### src/rtl/dp_sequencer_pkg.sv
// Shared types for the datapath sequencer: ALU/instruction opcodes, FSM states,
// the bundled datapath control word and a few constants.
package dp_sequencer_pkg;

  localparam int IW = 16;
  localparam logic [IW-1:0] IR_RESET = 16'hE000;

  typedef enum logic [2:0] {
    ALU_ADD = 3'd0,
    ALU_SUB = 3'd1,
    ALU_AND = 3'd2,
    ALU_OR  = 3'd3,
    ALU_XOR = 3'd4,
    ALU_NOT = 3'd5,
    ALU_SHL = 3'd6,
    ALU_SHR = 3'd7
  } alu_op_e;

  // Opcodes 0-7 are register-register ALU ops; op[2:0] is the ALU opcode.
  typedef enum logic [3:0] {
    OP_ADDI = 4'h8,
    OP_LDI  = 4'h9,
    OP_LD   = 4'hA,
    OP_ST   = 4'hB,
    OP_BEQZ = 4'hC,
    OP_JMP  = 4'hD,
    OP_NOP  = 4'hE,
    OP_HALT = 4'hF
  } opcode_e;

  typedef enum logic [2:0] {
    S_IDLE   = 3'd0,
    S_FETCH  = 3'd1,
    S_DECODE = 3'd2,
    S_EXEC   = 3'd3,
    S_MEM    = 3'd4,
    S_HALT   = 3'd5
  } state_e;

  // What the sequencer does with pc/state once EXEC completes.
  typedef enum logic [2:0] {
    FLOW_NEXT   = 3'd0,
    FLOW_BRANCH = 3'd1,
    FLOW_JUMP   = 3'd2,
    FLOW_MEM    = 3'd3,
    FLOW_HALT   = 3'd4
  } flow_e;

  typedef struct packed {
    logic       write_en;
    logic       write_alu;
    logic       is_load;
    logic       alu_imm;
    logic [2:0] alu_op;
    logic [3:0] write_addr;
    logic [3:0] ra_addr;
    logic [3:0] rb_addr;
    logic [7:0] imm;
  } dp_ctrl_t;

  localparam dp_ctrl_t CTRL_NONE = '0;

endpackage

### src/rtl/dp_sequencer_if.sv
// Bus bundle between the sequencer and its environment: instruction ROM,
// register-file/ALU datapath and the req/ready data RAM.
interface dp_sequencer_if #(
  parameter int PC_W = 8
);

  logic [PC_W-1:0]                 imem_addr;
  logic [dp_sequencer_pkg::IW-1:0] imem_data;

  logic       dp_write_en;
  logic       dp_write_alu;
  logic       dp_is_load;
  logic       dp_alu_imm;
  logic [2:0] dp_alu_op;
  logic [3:0] dp_write_addr;
  logic [3:0] dp_ra_addr;
  logic [3:0] dp_rb_addr;
  logic [7:0] dp_imm;
  logic       dp_alu_zero;
  logic [7:0] dp_read_a;
  logic [7:0] dp_read_b;

  logic       mem_req;
  logic       mem_we;
  logic [7:0] mem_addr;
  logic [7:0] mem_wdata;
  logic       mem_ready;

  modport master (
    output imem_addr,
    input  imem_data,
    output dp_write_en, dp_write_alu, dp_is_load, dp_alu_imm, dp_alu_op,
    output dp_write_addr, dp_ra_addr, dp_rb_addr, dp_imm,
    input  dp_alu_zero, dp_read_a, dp_read_b,
    output mem_req, mem_we, mem_addr, mem_wdata,
    input  mem_ready
  );

  modport slave (
    input  imem_addr,
    output imem_data,
    input  dp_write_en, dp_write_alu, dp_is_load, dp_alu_imm, dp_alu_op,
    input  dp_write_addr, dp_ra_addr, dp_rb_addr, dp_imm,
    output dp_alu_zero, dp_read_a, dp_read_b,
    input  mem_req, mem_we, mem_addr, mem_wdata,
    output mem_ready
  );

endinterface

### src/rtl/dp_sequencer_decode.sv
// Pure combinational instruction decode: IR -> datapath control words for the
// EXEC and MEM phases plus the control-flow class of the instruction.
module dp_sequencer_decode
  import dp_sequencer_pkg::*;
(
  input  logic [IW-1:0] ir,
  output dp_ctrl_t      exec_ctrl,
  output dp_ctrl_t      mem_ctrl,
  output dp_ctrl_t      load_ctrl,
  output flow_e         flow,
  output logic          is_store,
  output logic [7:0]    target
);

  logic [3:0] op;
  logic [3:0] rd;
  logic [3:0] ra;
  logic [3:0] rb;

  assign op       = ir[15:12];
  assign rd       = ir[11:8];
  assign ra       = ir[7:4];
  assign rb       = ir[3:0];
  assign target   = ir[7:0];
  assign is_store = (op == OP_ST);

  always_comb begin
    exec_ctrl = CTRL_NONE;
    flow      = FLOW_NEXT;
    if (!op[3]) begin
      exec_ctrl.write_en   = 1'b1;
      exec_ctrl.write_alu  = 1'b1;
      exec_ctrl.alu_op     = op[2:0];
      exec_ctrl.write_addr = rd;
      exec_ctrl.ra_addr    = ra;
      exec_ctrl.rb_addr    = rb;
    end else begin
      case (op)
        OP_ADDI: begin
          exec_ctrl.write_en   = 1'b1;
          exec_ctrl.write_alu  = 1'b1;
          exec_ctrl.alu_imm    = 1'b1;
          exec_ctrl.alu_op     = ALU_ADD;
          exec_ctrl.write_addr = rd;
          exec_ctrl.ra_addr    = rd;
          exec_ctrl.imm        = ir[7:0];
        end
        OP_LDI: begin
          exec_ctrl.write_en   = 1'b1;
          exec_ctrl.write_addr = rd;
          exec_ctrl.imm        = ir[7:0];
        end
        OP_LD, OP_ST: begin
          exec_ctrl.ra_addr = ra;
          exec_ctrl.rb_addr = rb;
          flow              = FLOW_MEM;
        end
        OP_BEQZ: begin
          // rd OR rd reproduces rd, so the ALU zero flag tests the register.
          exec_ctrl.alu_op  = ALU_OR;
          exec_ctrl.ra_addr = rd;
          exec_ctrl.rb_addr = rd;
          flow              = FLOW_BRANCH;
        end
        OP_JMP:  flow = FLOW_JUMP;
        OP_HALT: flow = FLOW_HALT;
        default: flow = FLOW_NEXT;
      endcase
    end
  end

  always_comb begin
    mem_ctrl         = CTRL_NONE;
    mem_ctrl.ra_addr = ra;
    mem_ctrl.rb_addr = rb;

    load_ctrl            = mem_ctrl;
    load_ctrl.write_en   = 1'b1;
    load_ctrl.is_load    = 1'b1;
    load_ctrl.write_addr = rd;
  end

endmodule

### src/rtl/dp_sequencer.sv
// Multi-cycle sequencer: fetches from a sync-read ROM, decodes, drives the
// datapath controls and runs the req/ready handshake for loads and stores.
//
// state    | meaning
// ---------+-----------------------------------------------------------
// S_IDLE   | waiting for start, all outputs quiet
// S_FETCH  | imem_addr = pc presented to the ROM
// S_DECODE | ROM data valid, captured into IR
// S_EXEC   | controls driven from IR, pc/state updated by instruction class
// S_MEM    | mem_req held until mem_ready, load written in the ready cycle
// S_HALT   | halted = 1 until reset
module dp_sequencer
  import dp_sequencer_pkg::*;
#(
  parameter int PC_W = 8
)
(
  input  logic            clk,
  input  logic            rst,
  input  logic            start,
  dp_sequencer_if.master  bus,
  output logic            halted,
  output logic [PC_W-1:0] pc
);

  state_e          state_q, state_d;
  logic [PC_W-1:0] pc_q, pc_d, pc_inc, pc_target;
  logic [IW-1:0]   ir_q, ir_d;

  dp_ctrl_t   exec_ctrl, mem_ctrl, load_ctrl, ctrl;
  flow_e      flow;
  logic       is_store;
  logic [7:0] target;
  logic       mem_req, mem_we;

  dp_sequencer_decode u_decode (
    .ir        (ir_q),
    .exec_ctrl (exec_ctrl),
    .mem_ctrl  (mem_ctrl),
    .load_ctrl (load_ctrl),
    .flow      (flow),
    .is_store  (is_store),
    .target    (target)
  );

  assign pc_inc    = pc_q + PC_W'(1);
  assign pc_target = PC_W'(target);

  always_ff @(posedge clk) begin
    if (rst) begin
      state_q <= S_IDLE;
      pc_q    <= '0;
      ir_q    <= IR_RESET;
    end else begin
      state_q <= state_d;
      pc_q    <= pc_d;
      ir_q    <= ir_d;
    end
  end

  always_comb begin
    state_d = state_q;
    pc_d    = pc_q;
    ir_d    = ir_q;
    ctrl    = CTRL_NONE;
    mem_req = 1'b0;
    mem_we  = 1'b0;
    halted  = 1'b0;
    case (state_q)
      S_IDLE:   if (start) state_d = S_FETCH;
      S_FETCH:  state_d = S_DECODE;
      S_DECODE: begin
        ir_d    = bus.imem_data;
        state_d = S_EXEC;
      end
      S_EXEC: begin
        ctrl    = exec_ctrl;
        state_d = S_FETCH;
        case (flow)
          FLOW_NEXT:   pc_d = pc_inc;
          FLOW_BRANCH: pc_d = bus.dp_alu_zero ? pc_target : pc_inc;
          FLOW_JUMP:   pc_d = pc_target;
          FLOW_MEM:    state_d = S_MEM;
          FLOW_HALT:   state_d = S_HALT;
          default:     pc_d = pc_inc;
        endcase
      end
      S_MEM: begin
        mem_req = 1'b1;
        mem_we  = is_store;
        ctrl    = mem_ctrl;
        if (bus.mem_ready) begin
          // Load data is only valid on the datapath in the ready cycle.
          if (!is_store) ctrl = load_ctrl;
          pc_d    = pc_inc;
          state_d = S_FETCH;
        end
      end
      S_HALT:  halted = 1'b1;
      default: state_d = S_IDLE;
    endcase
  end

  assign pc            = pc_q;
  assign bus.imem_addr = pc_q;

  assign bus.dp_write_en   = ctrl.write_en;
  assign bus.dp_write_alu  = ctrl.write_alu;
  assign bus.dp_is_load    = ctrl.is_load;
  assign bus.dp_alu_imm    = ctrl.alu_imm;
  assign bus.dp_alu_op     = ctrl.alu_op;
  assign bus.dp_write_addr = ctrl.write_addr;
  assign bus.dp_ra_addr    = ctrl.ra_addr;
  assign bus.dp_rb_addr    = ctrl.rb_addr;
  assign bus.dp_imm        = ctrl.imm;

  assign bus.mem_req   = mem_req;
  assign bus.mem_we    = mem_we;
  assign bus.mem_addr  = mem_req ? bus.dp_read_a : 8'h00;
  assign bus.mem_wdata = (mem_req && mem_we) ? bus.dp_read_b : 8'h00;

endmodule

### src/flat_wrapper.sv
// flat-port wrapper written by rule: the top's interface ports become plain ports
module dp_sequencer_flat import dp_sequencer_pkg::*;
#(
  parameter int PC_W = 8
)
  (clk, rst, start, halted, pc, bus_imem_addr, bus_imem_data, bus_dp_write_en, bus_dp_write_alu, bus_dp_is_load, bus_dp_alu_imm, bus_dp_alu_op, bus_dp_write_addr, bus_dp_ra_addr, bus_dp_rb_addr, bus_dp_imm, bus_dp_alu_zero, bus_dp_read_a, bus_dp_read_b, bus_mem_req, bus_mem_we, bus_mem_addr, bus_mem_wdata, bus_mem_ready);
  dp_sequencer_if #(.PC_W(PC_W)) bus_i ();
  input  logic clk;
  input  logic rst;
  input  logic start;
  output logic halted;
  output logic [PC_W-1:0] pc;
  output wire logic [$bits(bus_i.imem_addr)-1:0] bus_imem_addr;
  input wire logic [$bits(bus_i.imem_data)-1:0] bus_imem_data;
  output wire logic [$bits(bus_i.dp_write_en)-1:0] bus_dp_write_en;
  output wire logic [$bits(bus_i.dp_write_alu)-1:0] bus_dp_write_alu;
  output wire logic [$bits(bus_i.dp_is_load)-1:0] bus_dp_is_load;
  output wire logic [$bits(bus_i.dp_alu_imm)-1:0] bus_dp_alu_imm;
  output wire logic [$bits(bus_i.dp_alu_op)-1:0] bus_dp_alu_op;
  output wire logic [$bits(bus_i.dp_write_addr)-1:0] bus_dp_write_addr;
  output wire logic [$bits(bus_i.dp_ra_addr)-1:0] bus_dp_ra_addr;
  output wire logic [$bits(bus_i.dp_rb_addr)-1:0] bus_dp_rb_addr;
  output wire logic [$bits(bus_i.dp_imm)-1:0] bus_dp_imm;
  input wire logic [$bits(bus_i.dp_alu_zero)-1:0] bus_dp_alu_zero;
  input wire logic [$bits(bus_i.dp_read_a)-1:0] bus_dp_read_a;
  input wire logic [$bits(bus_i.dp_read_b)-1:0] bus_dp_read_b;
  output wire logic [$bits(bus_i.mem_req)-1:0] bus_mem_req;
  output wire logic [$bits(bus_i.mem_we)-1:0] bus_mem_we;
  output wire logic [$bits(bus_i.mem_addr)-1:0] bus_mem_addr;
  output wire logic [$bits(bus_i.mem_wdata)-1:0] bus_mem_wdata;
  input wire logic [$bits(bus_i.mem_ready)-1:0] bus_mem_ready;
  assign bus_imem_addr = bus_i.imem_addr;
  assign bus_i.imem_data = bus_imem_data;
  assign bus_dp_write_en = bus_i.dp_write_en;
  assign bus_dp_write_alu = bus_i.dp_write_alu;
  assign bus_dp_is_load = bus_i.dp_is_load;
  assign bus_dp_alu_imm = bus_i.dp_alu_imm;
  assign bus_dp_alu_op = bus_i.dp_alu_op;
  assign bus_dp_write_addr = bus_i.dp_write_addr;
  assign bus_dp_ra_addr = bus_i.dp_ra_addr;
  assign bus_dp_rb_addr = bus_i.dp_rb_addr;
  assign bus_dp_imm = bus_i.dp_imm;
  assign bus_i.dp_alu_zero = bus_dp_alu_zero;
  assign bus_i.dp_read_a = bus_dp_read_a;
  assign bus_i.dp_read_b = bus_dp_read_b;
  assign bus_mem_req = bus_i.mem_req;
  assign bus_mem_we = bus_i.mem_we;
  assign bus_mem_addr = bus_i.mem_addr;
  assign bus_mem_wdata = bus_i.mem_wdata;
  assign bus_i.mem_ready = bus_mem_ready;
  dp_sequencer #(.PC_W(PC_W)) u_core (.clk(clk), .rst(rst), .start(start), .bus(bus_i), .halted(halted), .pc(pc));
endmodule
### config.mk
export PLATFORM = ihp-sg13g2
export DESIGN_NAME = dp_sequencer_flat
export DESIGN_NICKNAME = d
export VERILOG_FILES = /design/src/rtl/dp_sequencer_pkg.sv /design/src/rtl/dp_sequencer_if.sv /design/src/rtl/dp_sequencer_decode.sv /design/src/rtl/dp_sequencer.sv /design/src/flat_wrapper.sv
export SDC_FILE = /design/constraint.sdc
export NUM_CORES = 1
export LEC_CHECK = 0
export ABC_AREA = 1
export BUFFER_PORTS_ARGS = -buffer_cell sg13g2_buf_2
export CELL_PAD_IN_SITES_DETAIL_PLACEMENT = 1
export CELL_PAD_IN_SITES_GLOBAL_PLACEMENT = 1
export CORE_UTILIZATION = 32
export CTS_BUF_LIST = sg13g2_buf_8
export DETAILED_ROUTE_END_ITERATION = 12
export PLACE_DENSITY = 0.79
export SLEW_MARGIN = 25
export SYNTH_ARGS = -nofsm -noshare
export SYNTH_HDL_FRONTEND = slang
export SYNTH_SLANG_ARGS = --single-unit
### constraint.sdc
create_clock -name clk -period 0.91 [get_ports clk]
set_clock_uncertainty 0.1 [all_clocks]
set_input_delay 0.091 -clock clk [delete_from_list [all_inputs] [get_ports clk]]
set_output_delay 0.091 -clock clk [all_outputs]
set_load 0.02 [all_outputs]
==> flow_summary.ini, run 1 <==
[outcome]
outcome = finished with violations
violations = negative setup slack

[sta]
layout_setup_ws_ns = -0.454
finalHoldViolCount = 0
min_period_ns = 1.36
tightestPinTransition_ns = 0.210
fmax_mhz = 733
grt_setup_unrepaired = true
maxSlewHeadroom = 0.916
slew_viol_final = 0
hold_ws_ns = 0.0394
fin_crit_sh = 1.50
setup-violations-final = 73
drv_fanout = 0

[global_route]
grt_max_degree = 9
grt_overflow = 0
antenna_found_initial = 0
grt_pass1_vias = 2384
track_usage = 0.0842
grt_pass1_wl_um = 16900

[synthesis]
seq_area_frac_synth = 0.414
ys_seq_elements = 27
syn-cell-area_um2 = 3190
yosysUniqueCellTypes = 24
synth_area_per_cell_um2 = 12.9
synthCells = 248
yosys_warnings = 1

[drt]
firstDrtPassIters = 4
vias_per_cell = 5.26
finalWirelength_um = 12400
drc = 0
first_iter_violations = 196
drt-metal2-wl_um = 7300
vias = 2368
wl_metal3_um = 4820
dr_wl_metal4_um = 278
ant_nets = 0
routedWlPerCell_um = 27.6

[power]
peakVddDrop_v = 0.00409
power.leakage_nw = 250
powerDensity_nw_per_um2 = 540

[placed_design]
place_ws_ns = -0.271
port_buffers = 98
place.gp.congestion = 0.567
place_inst = 422
dp_hpwl_um = 8940

[setup_path]
path_class = reg -> out
critPathArrivalTime_ns = 1.17
worst_setup_path_end_kind = output port
crit_slowest_cell = dfrbpq_2
crit_chain = inv_4, nor3_2, nand3_1, inv_2, nand2_2, o21ai_1, buf_2
crit_fanout = 6
cp_top_family = simple AND/OR/NAND/NOR gates
critical_path_depth = 7
reg2reg_depth = 9
cp.buffers_inverters = 3
worstPathRequired_ns = 0.72
start_kind = flop
critPathMaxStageDelay_ns = 0.21

[floorplanning]
design.core.area_um2 = 9770
dieArea_um2 = 18200
io_pins = 99
die_y_um = 135
die_w_um = 135
row_count = 26
tap_cells = 0
initial_core_util = 0.327

[finish]
layout_commonest_cell = buf_2
final_cell_mix = buf_2 (99), buf_1 (54), o21ai_1 (36)
area_growth_pct = 76.9
layout.nets = 486
drive_gt1_frac = 0.487
regArea_um2 = 1340
nFillCells = 725
insertedDiodeCount = 0
multi_input_area_um2 = 1740
stdcell_count = 450

[clock_network]
clockBufferDepth = 2
path_clk_slew_ns = 0.03
clk_latency_ns = 0.15
cts_sinks = 27
hold_buffers = 0
htree_levels = 2
cts_made_buffers = 5
cts_tree = built
cts-root-buf = buf_8

[hold_path]
hp-class = in -> reg
holdPathStages = 3

[job]
max-cap-violations = 0
-- cell type report --
class	instances	share of cell area
inverter	37	0.0469
clock inverter	3	0.00289
multi-input combinational	169	0.308
sequential	27	0.237
tie	27	0.0347
clock buffer	5	0.0209
timing repair buffer	182	0.350
-- timing repair --
action | 4_1_cts | 5_1_grt
resized for setup | 43 | 50
endpoints found under the hold margin | 0 | 0
pin swaps | 18 | 21
cloned | 0 | 0
setup buffers | 17 | 17
setup endpoints to repair | 73 | 73
-- cell families after synthesis --
group,share of synthesized area
AND/OR/NAND/NOR,0.266
buffers and inverters,0.110
other,0.00227
AO/OA/AOI/OAI,0.207
flip-flops,0.414
-- registers in the layout (all words and copies together) (netlist names) --
signal	cells
u_core.bus.imem_addr	8
u_core.state_q	3
u_core.ir_q	16
-- synth_stat cells, drive strengths merged --
cell / count / area [µm²]
a21o: 2 / 25.4
a21oi: 33 / 299
a22oi: 1 / 10.8
buf: 14 / 123
dfrbpq: 27 / 1320
inv: 37 / 227
nand2: 38 / 294
nand2b: 3 / 32.7
nand3: 4 / 36.3
nand4: 1 / 10.9
nor2: 19 / 145
nor2b: 19 / 176
nor3: 13 / 154
o21ai: 36 / 327
tiehi: 1 / 7.26
-- final timing paths --
kind / slack (ns) / end / startpoint
setup / recovery: -0.45 / bus_dp_rb_addr[1] / u_core.state_q[1]
hold / removal: 0.04 / u_core.ir_q[8] / bus_imem_data[8]
setup reg to reg: -0.37 / u_core.bus.imem_addr[1] / u_core.state_q[1]
hold reg to reg: 0.22 / u_core.bus.imem_addr[6] / u_core.ir_q[6]
-- per-layer routing --
metal	part of all wire	vias up	global-route usage
Metal5	0	-	0
Metal1	-	1201	-
Metal2	0.59	1117	0.228
Metal3	0.39	50	0.120
Metal4	0.022	0	0.00182
-- through the flow --
stage	instance area, µm²	TNS [ns]	power, W	util
4_1_cts	5250	-16.84	0.00297	0.537
2_1_floorplan	3500	-4.28	0.00198	-
6_report	5640	-22.29	0.00305	0.578
5_1_grt	5640	-27.17	0.00317	0.578
3_5_place_dp	4780	-11.03	0.00218	0.489
3_3_place_gp	4780	-8.41	0.00216	0.489
-- power by group --
group,total [W],switching (W),internal [W]
Combinational,0.000555,0.000297,0.000258
Clock,0.000737,0.000320,0.000417
Sequential,0.00176,0.0000483,0.00171
-- worst min-delay path: stages --
cell,delay (ns)
buf_2,0.06
o21ai_1,0.08
a21oi_1,0.03
Note: power is estimated with default switching activity, not from simulation.
==> run 2, diff against run 1 <==
- SKIP_CTS_REPAIR_TIMING: not set -> 1
==> run 2 against run 1 <==
  * The run still ends with negative setup slack unresolved
  * Global-route usage fell by 0.68 points
  * Utilization decreased by 0.43 points
  * Worst setup slack got worse by 0.015 ns
  * Wire length is 5.9% lower
  * Clock-buffer cell count stayed put
==> flow_summary.ini, run 2 (synthesis gave the netlist of run 1 again) <==
[outcome]
outcome = finished with violations
violations = negative setup slack

[placed_design]
place_inst = 422
dp_hpwl_um = 8940
place.gp.congestion = 0.567
port_buffers = 98

[floorplanning]
initial_core_util = 0.327
tap_cells = 0
row_count = 26
design.core.area_um2 = 9770
die_y_um = 135
die_w_um = 135
dieArea_um2 = 18200
io_pins = 99

[finish]
top_register = u_core.ir_q
area_growth_pct = 75.6
layout.nets = 481
largest_reg_flops = 16
insertedDiodeCount = 0
final_cell_mix = buf_2 (92), buf_1 (54), o21ai_1 (36)
drive_gt1_frac = 0.481
stdcell_count = 445
fin_util = 0.574
layout_commonest_cell = buf_2

[global_route]
antenna_found_initial = 0
track_usage = 0.0774
grt_pass1_wl_um = 15600
grt_overflow = 0
grt_max_degree = 9
grt_pass1_vias = 2258

[drt]
drc = 0
first_iter_violations = 171
vias = 2312
firstDrtPassIters = 4
routedWlPerCell_um = 26.2
vias_per_cell = 5.20
ant_nets = 0
finalWirelength_um = 11700

[sta]
drv_fanout = 0
layout_setup_ws_ns = -0.469
grt_setup_unrepaired = true
tightestPinTransition_ns = 0.218
setup-violations-final = 73
finalHoldViolCount = 0
maxSlewHeadroom = 0.913
min_period_ns = 1.38
fmax_mhz = 725
slew_viol_final = 0
fin_crit_sh = 1.52

[clock_network]
cts_tree = built
cts_made_buffers = 5
clk_latency_ns = 0.15
path_clk_slew_ns = 0.03
cts-root-buf = buf_8
cts_sinks = 27
htree_levels = 2
clockBufferDepth = 2

[setup_path]
r2r_slack_ns = -0.32
critPathArrivalTime_ns = 1.19
crit_fanout = 6
worstPathRequired_ns = 0.72
worst_setup_path_end_kind = output port
start_kind = flop
path_class = reg -> out

[power]
powerDensity_nw_per_um2 = 541
total_power_w = 0.00303
power.leakage_nw = 252
peakVddDrop_v = 0.00811

[job]
max-cap-violations = 0

[hold_path]
hp-class = in -> reg
run 2: changes by cell type in the layout (fill, tap and decap cells not counted), moves of 2 or more:
cell	delta
nand2_1	-2
nor3_2	-3
nand2_2	+2
buf_2	-7
a21oi_2	+3
inv_1	+2
buf_4	+2
a21oi_1	-3
nor3_1	+3
run 2: routing by layer:
metal   GRT usage  vias up  routed length, µm
Metal2      0.206     1075               6710
Metal5          0        -                  0
Metal3      0.115       46               4650
Metal1          -     1191                  -
Metal4          0        0                311
run 2: final cells by class:
type | count | area [µm²]
clock buffer | 5 | 118
clock inverter | 3 | 16.3
timing repair buffer | 177 | 1940
inverter | 37 | 258
multi-input combinational | 169 | 1730
sequential | 27 | 1340
tie | 27 | 196
fill | 738 | 4160
run 2: final timing paths:
path | cells after the start | endpoint | from
worst min register to register | 2 | u_core.bus.imem_addr[5] | u_core.ir_q[5]
worst max-delay path | 8 | bus_dp_alu_op[1] | u_core.state_q[0]
worst max register to register | 8 | u_core.bus.imem_addr[6] | u_core.state_q[1]
worst min-delay path | 3 | u_core.ir_q[8] | bus_imem_data[8]
run 2: where the power goes:
group | switching [W] | total [W] | internal [W]
sequential | 0.0000485 | 0.00176 | 0.00171
clock | 0.000312 | 0.000729 | 0.000417
combinational | 0.000281 | 0.000545 | 0.000264
total | 0.000641 | 0.00303 | 0.00239
run 2: through the flow:
step	area (µm²)	setup slack (ns)	TNS, ns	hold slack [ns]
floorplan	3500	-0.172	-4.28	0.128
global placement	4780	-0.189	-8.41	0.182
detailed placement	4780	-0.271	-11.03	0.190
CTS	4910	-0.446	-19.11	0.0357
global route	5600	-0.574	-26.35	0.0363
finish	5600	-0.469	-20.20	0.0437
run 2: critical path: stages, from the launching register on:
cell      delay (ns)
dfrbpq_2        0.21
inv_2           0.04
nor3_2          0.14
nand3_1         0.16
inv_2           0.06
nand2_2         0.11
buf_1           0.11
o21ai_1         0.06
buf_2           0.13
==> run 3, diff against run 2 <==
- BUFFER_PORTS_ARGS: -buffer_cell sg13g2_buf_2 -> not set
- CORE_UTILIZATION: 32 -> 42
- DONT_BUFFER_PORTS: not set -> 1
- PLACE_DENSITY: 0.79 -> 0.78
- SKIP_CTS_REPAIR_TIMING: 1 -> not set
==> run 3 against run 2 <==
  * The run still ends with negative setup slack unresolved
  * First-iteration DRC count increased by 67%
  * Total power rose by 4.3%
  * Worst setup slack got worse by 0.088 ns
  * Sequential power is essentially flat
  * Clock power is 6.7% higher
  * Via count increased by 12%
  * Critical endpoint is now bus_dp_ra_addr[0]
  * Highest routed layer is now Metal5
==> flow_summary.ini, run 3 (synthesis gave the netlist of run 1 again) <==
[sta]
layout_setup_ws_ns = -0.557
slew_viol_final = 0
tightestPinTransition_ns = 0.290
grt_setup_unrepaired = true
min_period_ns = 1.47
finalHoldViolCount = 0
fin_crit_sh = 1.61
setup-violations-final = 73
finalSetupTns_ns = -27.45
maxSlewHeadroom = 0.884
hold_ws_ns = 0.0332
drv_fanout = 0
fmax_mhz = 682

[power]
peakVddDrop_v = 0.00804
power_frac_comb = 0.197
power_frac_clock = 0.246
powerDensity_nw_per_um2 = 592
p_int_w = 0.00239
p_switching_w = 0.000767
power_frac_seq = 0.557
sw_frac_of_total = 0.242
power.leakage_nw = 112

[finish]
layout.nets = 440
insertedDiodeCount = 0
final_cell_mix = buf_1 (53), buf_2 (44), o21ai_1 (36)
finalInstanceArea_um2 = 5340
drive_gt1_frac = 0.431
layout_commonest_cell = buf_1
top_register = u_core.ir_q
largest_reg_flops = 16
area_growth_pct = 67.3

[floorplanning]
row_count = 22
die_y_um = 122
design.core.area_um2 = 7220
initial_core_util = 0.442
dieArea_um2 = 14900
tap_cells = 0
die_w_um = 122
io_pins = 99

[clock_network]
cts-root-buf = buf_8
path_clk_slew_ns = 0.04
cts_sinks = 27
cts_tree = built
cts_made_buffers = 5
clk_latency_ns = 0.15
clockBufferDepth = 2
htree_levels = 2

[outcome]
outcome = finished with violations
violations = negative setup slack

[setup_path]
critPathArrivalTime_ns = 1.28
worst_setup_path_end_kind = output port
crit_chain = inv_4, nor3_2, buf_2, nand3_1, inv_2, buf_2, nand2_1, o21ai_1, buf_2
critPathLaunch = u_core.state_q[1]
rr_startpoint = u_core.state_q[1]
crit_fanout = 4
start_kind = flop
critPathMaxStageDelay_ns = 0.22
worstPathRequired_ns = 0.72
crit_top_cell = buf_2
path_class = reg -> out
crit_slowest_cell = dfrbpq_2

[global_route]
track_usage = 0.118
grt_pass1_vias = 2384
grt_overflow = 0
grt_pass1_wl_um = 18700
grt_max_degree = 9
antenna_found_initial = 0

[placed_design]
port_buffers = 0
dp_hpwl_um = 7700
place.gp.congestion = 0.555
dpl_cell_area_um2 = 4170

[job]
max-cap-violations = 0

[hold_path]
worstHoldStart = bus_imem_data[4]
hp-class = in -> reg

[drt]
routedWlPerCell_um = 38.0
vias = 2589
finalWirelength_um = 15300
vias_per_cell = 6.41
first_iter_violations = 286
firstDrtPassIters = 4
ant_nets = 0
drc = 0
## run 3: critical path, delay by kind of cell, from the launching register on
kind / cells / cell delay [ns]
buffers and inverters: 5 / 0.48
AND/OR/NAND/NOR: 3 / 0.35
flip-flops: 1 / 0.22
AO/OA/AOI/OAI: 1 / 0.07
## run 3: final timing paths
path | slack (ns) | cells after the start | end
max | -0.56 | 9 | bus_dp_ra_addr[0]
min | 0.03 | 2 | u_core.ir_q[4]
max reg2reg | -0.47 | 11 | u_core.bus.imem_addr[5]
min reg2reg | 0.27 | 2 | u_core.bus.imem_addr[4]
## run 3: per-stage QoR
step,setup slack (ns),utilization,cells,power (W)
after floorplan,-0.172,-,274,0.00198
after global routing,-0.603,0.739,404,0.00323
after global placement,-0.202,0.577,357,0.00209
after detailed placement,-0.233,0.577,357,0.00211
after CTS,-0.386,0.677,394,0.00294
final,-0.557,0.739,404,0.00316
## run 3: what timing repair did
action                                  CTS  global route
endpoints found under the setup margin   73            73
hold buffers                             11             2
resized for setup                        51            64
setup buffers                            21            22
hold endpoints to repair                 16             2
pin swaps                                13            25
## run 3: metal layers
metal / wire length, µm / vias to the layer above / track usage
Metal1: - / 1106 / -
Metal2: 7840 / 1307 / 0.324
Metal3: 5990 / 172 / 0.162
Metal4: 1450 / 4 / 0.00608
Metal5: 55 / - / 0
## run 3: layout make-up
type / count / area [µm²]
Clock buffer: 5 / 118
Inverter: 37 / 279
Multi-Input combinational cell: 169 / 1800
Fill cell: 483 / 1890
Sequential cell: 27 / 1340
Timing Repair Buffer: 136 / 1590
Tie cell: 27 / 196
Clock inverter: 3 / 16.3
## run 3: power by group through the flow
stage               clock [W]  combinational, W  sequential (W)
floorplan                   0          0.000217         0.00176
global placement            0          0.000333         0.00176
detailed placement          0          0.000348         0.00176
CTS                  0.000727          0.000463         0.00175
global route         0.000811          0.000655         0.00177
finish               0.000778          0.000623         0.00176
